<file path="config.mk">
export PLATFORM = asap7
export DESIGN_NAME = vld_rdy_buf_1w4r
export DESIGN_NICKNAME = d
export VERILOG_FILES = /design/src/rtl/vld_rdy_buf_1w4r.sv
export SDC_FILE = /design/constraint.sdc
export NUM_CORES = 1
export LEC_CHECK = 0
export BUFFER_PORTS_ARGS = -buffer_cell BUFx2_ASAP7_75t_R
export CAP_MARGIN = 20
export CORE_MARGIN = 1
export CORE_UTILIZATION = 57
export CORNER = BC
export DETAILED_ROUTE_END_ITERATION = 12
export GPL_TIMING_DRIVEN = 0
export PLACE_DENSITY = 0.9
export SETUP_SLACK_MARGIN = 5.0
export SLEW_MARGIN = 10
export SYNTH_ARGS = -nofsm -noshare
export SYNTH_HDL_FRONTEND = slang
export SYNTH_SLANG_ARGS = --single-unit
</file>
<file path="constraint.sdc">
# times in ps, capacitances in fF
create_clock -name clk -period 200 [get_ports clk]
set_input_delay 10 -clock clk [delete_from_list [all_inputs] [get_ports clk]]
set_output_delay 10 -clock clk [all_outputs]
set_load 5 [all_outputs]
</file>
<file path="src/rtl/vld_rdy_buf_1w4r.sv">
// Narrow-to-wide valid/ready gather buffer: packs NUM_LANES beats (lane 0 first) into one wide word.
// Optional early-completion with lane keep mask when VLD_RDY_BUF_1W4R_FLUSH_EN is defined.
module vld_rdy_buf_1w4r #(
    parameter int unsigned DATA_WIDTH = 32,
    parameter int unsigned NUM_LANES  = 4,
    parameter int unsigned CNT_WIDTH  = $clog2(NUM_LANES)
) (
    input  logic                                clk,
    input  logic                                rstn,
    input  logic                                slave_valid,
    output logic                                slave_ready,
    input  logic [DATA_WIDTH-1:0]               data_in,
    output logic                                master_valid,
    input  logic                                master_ready,
    output logic [DATA_WIDTH*NUM_LANES-1:0]     data_out
`ifdef VLD_RDY_BUF_1W4R_FLUSH_EN
    ,
    input  logic                                slave_last,
    output logic [NUM_LANES-1:0]                master_keep
`endif
);

    localparam int unsigned OUT_WIDTH = DATA_WIDTH * NUM_LANES;
    localparam int unsigned ASM_WIDTH = DATA_WIDTH * (NUM_LANES - 1);
    localparam logic [CNT_WIDTH-1:0] LAST_IDX = CNT_WIDTH'(NUM_LANES - 1);

    logic [ASM_WIDTH-1:0] asm_q, asm_d;
    logic [CNT_WIDTH-1:0] lane_idx_q, lane_idx_d;
    logic [OUT_WIDTH-1:0] out_q, out_d;
    logic                 out_vld_q, out_vld_d;

    logic                 last_c;
    logic                 at_last;
    logic                 wr_en;
    logic                 rd_en;
    logic                 emit;
    logic [OUT_WIDTH-1:0] asm_full;
    logic [OUT_WIDTH-1:0] word_c;

`ifdef VLD_RDY_BUF_1W4R_FLUSH_EN
    assign last_c = slave_last;
`else
    assign last_c = 1'b0;
`endif

    // Only a word-completing beat can stall, and only while the held word is not draining.
    assign at_last     = (lane_idx_q == LAST_IDX);
    assign slave_ready = (~at_last & ~last_c) | ~out_vld_q | master_ready;
    assign wr_en       = slave_valid & slave_ready;
    assign rd_en       = out_vld_q & master_ready;
    assign emit        = wr_en & (at_last | last_c);

    assign master_valid = out_vld_q;
    assign data_out     = out_q;

    // Completed word: earlier lanes from the assembly register, current beat at lane_idx, rest zero.
    always_comb begin
        asm_full = {DATA_WIDTH'(0), asm_q};
        word_c   = '0;
        for (int unsigned i = 0; i < NUM_LANES; i++) begin
            if (CNT_WIDTH'(i) == lane_idx_q) begin
                word_c[i*DATA_WIDTH +: DATA_WIDTH] = data_in;
            end else if (CNT_WIDTH'(i) < lane_idx_q) begin
                word_c[i*DATA_WIDTH +: DATA_WIDTH] = asm_full[i*DATA_WIDTH +: DATA_WIDTH];
            end
        end
    end

    always_comb begin
        asm_d      = asm_q;
        lane_idx_d = lane_idx_q;
        out_d      = out_q;
        out_vld_d  = out_vld_q;
        if (rd_en) begin
            out_vld_d = 1'b0;
        end
        if (wr_en) begin
            if (emit) begin
                out_d      = word_c;
                out_vld_d  = 1'b1;
                lane_idx_d = '0;
`ifdef VLD_RDY_BUF_1W4R_FLUSH_EN
                asm_d      = '0;
`endif
            end else begin
                for (int unsigned i = 0; i < NUM_LANES - 1; i++) begin
                    if (CNT_WIDTH'(i) == lane_idx_q) begin
                        asm_d[i*DATA_WIDTH +: DATA_WIDTH] = data_in;
                    end
                end
                lane_idx_d = lane_idx_q + CNT_WIDTH'(1);
            end
        end
    end

    always_ff @(posedge clk) begin
        if (!rstn) begin
            asm_q      <= '0;
            lane_idx_q <= '0;
            out_q      <= '0;
            out_vld_q  <= 1'b0;
        end else begin
            asm_q      <= asm_d;
            lane_idx_q <= lane_idx_d;
            out_q      <= out_d;
            out_vld_q  <= out_vld_d;
        end
    end

`ifdef VLD_RDY_BUF_1W4R_FLUSH_EN
    logic [NUM_LANES-1:0] keep_q, keep_d;

    // Lanes 0..lane_idx of the completing word carry data.
    always_comb begin
        keep_d = keep_q;
        if (emit) begin
            for (int unsigned i = 0; i < NUM_LANES; i++) begin
                keep_d[i] = (CNT_WIDTH'(i) <= lane_idx_q);
            end
        end
    end

    always_ff @(posedge clk) begin
        if (!rstn) begin
            keep_q <= '0;
        end else begin
            keep_q <= keep_d;
        end
    end

    assign master_keep = keep_q;
`endif

endmodule

</file>
Word level (Yosys, flattened, before mapping)
Index checks and enable logic that the tools add are counted.
{"block": "op_classes", "addsub": 1, "order_cmp": 3, "eq_ne": 4, "n_mux": 11, "bitwise": 8, "n_reduce_logical": 5}
{"cell": "32-bit 2-to-1 mux", "n": 7}
{"cell": "3-bit AND reduction", "n": 3}
{"cell": "2-bit equality test, first input constant", "n": 2}
{"cell": "1-bit by 2-bit < comparator with 1-bit output, first input constant", "n": 2}
{"cell": "1-bit bitwise AND", "n": 3}
{"cell": "1-bit 2-to-1 mux", "n": 3}
{"cell": "1-bit inverter", "n": 3}
{"cell": "2-bit by 1-bit adder with 2-bit output, second input constant", "n": 1}
{"cell": "1-bit by 2-bit equality test with 1-bit output, first input constant", "n": 1}
{"cell": "2-bit equality test, second input constant", "n": 1}
{"cell": "2-bit zero test", "n": 1}
{"cell": "2-bit < comparator, first input constant", "n": 1}
{"cell": "2-bit 2-to-1 mux", "n": 1}
{"cell": "1-bit OR", "n": 2}
{"cell": "2-bit AND reduction", "n": 1}
{"block": "word_totals", "regBits": 227, "in_bits": 36, "output_inout_bits": 130}

Longest topological paths before layout
{"block": "depth", "word_depth": 8, "ltp_mapped": 7, "ltp_nobuf": 3}

Worst setup path after synthesis
Ideal clock, no wire load.
{"block": "synth_timing", "path_type": "register to register", "startpoint": "register lane_idx_q[1]", "endpoint": "register out_q[100], in the netlist data_out[100]", "setup_ps": 15.2, "t_arrival_ps": 147.2, "required_time_ps": 184.8, "setup_slack_ps": 37.6, "stages_incl_launch_ff": 8, "n_path_buf": 4, "period_less_slack_ps": 162.4, "cell_sequence": "DFFHQNx1 BUFx6f INVx4 AND4x1 BUFx6f BUFx12f BUFx12f OA211x2"}
{"block": "synth_between", "elab_chain_len": 7}
{"element": "start, declared", "line_no": "28", "source": "logic [CNT_WIDTH-1:0] lane_idx_q, lane_idx_d;"}
{"element": "start signal, assigned", "line_no": "104", "source": "lane_idx_q <= lane_idx_d;"}
{"element": "2-bit equality test", "line_no": "47, 61"}
{"element": "1-bit inverter", "line_no": "48", "source": "assign slave_ready = (~at_last & ~last_c) | ~out_vld_q | master_ready;"}
{"element": "1-bit OR (2 in series)", "line_no": "48"}
{"element": "1-bit bitwise AND", "line_no": "49", "source": "assign wr_en = slave_valid & slave_ready;"}
{"element": "1-bit bitwise AND", "line_no": "51", "source": "assign emit = wr_en & (at_last | last_c);"}
{"element": "2-bit AND reduction (no line)"}
{"element": "end signal, assigned", "line_no": "105", "source": "out_q <= out_d;"}
{"element": "end, declared", "line_no": "29", "source": "logic [OUT_WIDTH-1:0] out_q, out_d;"}
Parallel ways exist; a longest one is shown, timed or not.
A chain may end at the register's enable or synchronous reset.

Worst setup path after layout
{"block": "layout_timing", "startpoint": "register lane_idx_q[0]", "endpoint": "register asm_q[22]"}
{"block": "layout_between", "elab_chain_len": 8}
{"element": "2-bit equality test", "line_no": "47", "source": "assign at_last = (lane_idx_q == LAST_IDX);"}
{"element": "1-bit inverter", "line_no": "48"}
{"element": "1-bit OR (2 in series)", "line_no": "48"}
{"element": "1-bit bitwise AND", "line_no": "49"}
{"element": "1-bit bitwise AND", "line_no": "51"}
{"element": "1-bit inverter (no line)"}
{"element": "3-bit AND reduction (no line) *"}
{"element": "end signal, assigned", "line_no": "103", "source": "asm_q <= asm_d;"}
{"element": "end, declared", "line_no": "27", "source": "logic [ASM_WIDTH-1:0] asm_q, asm_d;"}
Mark *: on every way between the ends. The rest lies on a longest branch, timed or not.

==> results.json <==
{
  "finClkSkew_ps": 4.150,
  "drive_above_1_share": 0.5018,
  "dp_hpwl_mm": 2.460,
  "io_pins": 166,
  "gr-usage-all-layers": 0.1409,
  "synth_area_per_cell_um2": 0.1326,
  "wire_per_inst_um": 2.486,
  "cts_tree": "built",
  "route.detailed.drc": 0,
  "antenna_left": 0,
  "antennaDiodeCount": 0,
  "fin_crit_sh": 0.9609,
  "row_count": 57,
  "worst_ep_required_time_ps": 266,
  "clockBufferDepth": 3,
  "die_h_um": 17.59,
  "grt_pass1_vias": 10535,
  "final_cells": 1495,
  "start_kind": "flop",
  "cp_max_fo": 10,
  "r2r_end": "asm_q[22]$_SDFFE_PN0P_",
  "cts-root-buf": "BUFx4",
  "htree_levels": 1,
  "synth_cell_types": 25,
  "hold_class": "primary input to flop",
  "wl_m4_um": 657,
  "nNetsFinal": 1397,
  "clkTransAtPathRegs_ps": 15,
  "first_pass_iters": 5,
  "drt-total-wl_mm": 3.717,
  "nFillCells": 1028,
  "maxSlewHeadroom": 0.8609,
  "cp_top_family": "buffers and inverters",
  "outcome": "completed",
  "min_from": "data_in[23]",
  "m2Wirelength_mm": 1.088,
  "leakage_nw": 113.2,
  "finalMaxSlewViolations": 0,
  "power_density_mw_per_mm2": 23020,
  "setup_viol": 0,
  "synth_top_cell_area_share": 0.4778,
  "dieWidth_um": 17.59,
  "max_stage_delay_ps": 38,
  "insertion_delay_ps": 72,
  "endpoint_kind": "flop",
  "area_growth_pct": 22.94,
  "worstRegToRegCells": 7,
  "synth_seq_area_share": 0.4778,
  "initial_core_util": 0.5788,
  "rsz0062_at_grt": "true",
  "synth-seq-cells": 227,
  "final-seq-area_um2": 66.19,
  "synth_top_area_cell": "DFFHQNx1",
  "critical_path_class": "flop to flop",
  "drtIter0Drc": 382,
  "r2r_start": "lane_idx_q[0]$_SDFFE_PN0P_",
  "gp_congestion": 0.5947,
  "syn_area_um2": 138.5,
  "grt_max_degree": 13,
  "synth_cells": 1045,
  "crit_buf_inv": 4,
  "grt_pass1_wl_mm": 5.543,
  "finalCriticalPeriod_ps": 192.2,
  "slowest_stage": "DFFHQNx1",
  "port_buffers": 163,
  "numCtsBuffers": 26,
  "maxCapViolations": 0,
  "dp.cells": 1322,
  "worst_ep_arrival_time_ps": 258,
  "num_vias": 11801,
  "path_common_cell": "BUFx2",
  "m3WireLength_mm": 1.806,
  "tightest_slew_ps": 44.53,
  "grt-ovfl-total": 0,
  "setup_tns_ps": 0,
  "synthTopCellsByArea": "DFFHQNx1 48%, OA211x2 19%, OR5x1 8.1%",
  "finalHoldViolations": 0,
  "whs_endpoint": "asm_q[23]$_SDFFE_PN0P_",
  "multi_input_area_um2": 51.54,
  "fmax_ghz": 5.203,
  "syn_nets": 1081,
  "yosys_warnings": 1,
  "p_total_mw": 3.921,
  "dieArea_um2": 309.4,
  "vdd_ir_drop_max_uv": 10170,
  "cp_cell_sequence": "BUFx6f -> BUFx4f -> NAND3x2 -> BUFx2 -> NAND2x1 -> OA211x2 -> BUFx2",
  "cts.sinks": 227,
  "hold-path-cell-count": 5,
  "via_per_inst": 7.894,
  "core_um2": 239.3,
  "r2r_slack_ps": 8
}
-- what timing repair did --
item                       4_1_cts  5_1_grt
resized for setup                4        4
hold buffers                   116        9
hold endpoints to repair       158        9
setup endpoints to repair        1       84
setup buffers                    2        0
pin swaps                        0        0
cloned                           0        0
-- metrics by stage --
step | hold WS, ps | instance area [um2] | utilization | setup WS [ps]
detailed placement | 37.58 | 153.7 | 0.6423 | 21.42
global placement | 37.35 | 153.7 | 0.6423 | 22.98
floorplan | 21.08 | 138.5 | - | 37.57
finish | 2.187 | 170.3 | 0.7116 | 7.815
global route | -0.4697 | 170.3 | 0.7116 | 4.816
CTS | 0.1543 | 169.7 | 0.7088 | 5.802
-- registers in the layout, summed over array words and instances, names as in the netlist --
signal        count
data_out        128
asm_q            96
lane_idx_q        2
master_valid      1
-- area by class of cell --
type                            count  area share
Buffer                            121     0.06249
Clock buffer                       46     0.04118
Clock inverter                      2    0.001113
Inverter                          229     0.05950
Multi-Input combinational cell    466      0.3026
Sequential cell                   227      0.3887
Tap cell                          114     0.01952
Timing Repair Buffer              290      0.1249
-- synth_stat cells --
cell type,count
INVx4,2
BUFx6f,8
NOR2x1,2
AND4x1,1
AND5x1,1
NAND2x1,33
INVx3,1
BUFx2,89
OR3x1,32
AO21x1,2
OA21x2,1
AOI21x1,1
AND2x2,2
OA211x2,223
OR4x1,64
AND3x1,3
BUFx12f,5
INVx1,226
OR5x1,96
BUFx3,20
BUFx4f,1
NAND3x2,1
DFFHQNx1,227
OR2x2,3
XOR2x2,1
-- report_power, final --
group          internal (mW)  switching [mW]  total (mW)
Sequential              1.83          0.0347        1.86
Combinational          0.246           0.307       0.553
Clock                  0.874           0.632        1.51
Total                   2.95           0.974        3.92
-- placed cells by master (no fill, tap or decap) --
master | netlist | final
BUFx2 | 89 | 377
DFFHQNx1 | 227 | 227
INVx1 | 226 | 226
OA211x2 | 223 | 223
OR5x1 | 96 | 96
OR4x1 | 64 | 64
NAND2x1 | 33 | 33
OR3x1 | 32 | 32
BUFx8 | 0 | 24
BUFx3 | 20 | 23
BUFx4f | 1 | 13
BUFx6f | 8 | 8
BUFx12f | 5 | 5
BUFx12 | 0 | 4
AND3x1 | 3 | 3
BUFx4 | 0 | 3
OR2x6 | 0 | 2
INVx3 | 1 | 2
INVx4 | 2 | 2
NOR2x1 | 2 | 2
AO21x1 | 2 | 2
AND2x2 | 2 | 2
OR2x2 | 3 | 1
NAND3x2 | 1 | 1
XOR2x2 | 1 | 1
AOI21x1 | 1 | 1
AND4x1 | 1 | 1
AND5x1 | 1 | 1
OA21x2 | 1 | 1
INVx6 | 0 | 1
-- layer usage --
layer,vias up,global-route usage,share of wire
M1,4340,-,-
M2,6156,0.3175,0.29
M3,1127,0.2910,0.49
M4,178,0.04260,0.18
M5,0,0.03612,0.044
M6,0,0,0
M7,-,0,0
-- tightest hold or removal path, cell delays in order --
cell	delay, ps
BUFx2	10
BUFx2	13
BUFx2	18
OA211x2	23
BUFx2	13
-- kinds of logic (layout without fill, tap and decap cells) --
family          Yosys count  count (layout)  share of synthesized area
xor+xnor                  1               1                   0.001158
compound gates          227             227                     0.1906
simple gates            238             238                     0.1790
flops                   227             227                     0.4778
buf+inv                 352             688                     0.1514
-- how the worst max path moves through the flow --
stage                                          start                         end  slack, ps  cells after the start
after floorplan           lane_idx_q[1]$_SDFFE_PN0P_  data_out[100]$_SDFFE_PN0P_         38                      7
after global placement       master_valid$_SDFF_PN0_   data_out[63]$_SDFFE_PN0P_         23                      5
after detailed placement     master_valid$_SDFF_PN0_   data_out[63]$_SDFFE_PN0P_         21                      5
after CTS                 lane_idx_q[0]$_SDFFE_PN0P_      asm_q[11]$_SDFFE_PN0P_          6                      7
after global routing      lane_idx_q[0]$_SDFFE_PN0P_                 slave_ready          5                      4
final                     lane_idx_q[0]$_SDFFE_PN0P_      asm_q[22]$_SDFFE_PN0P_          8                      7
(Power assumes the default switching activity.)
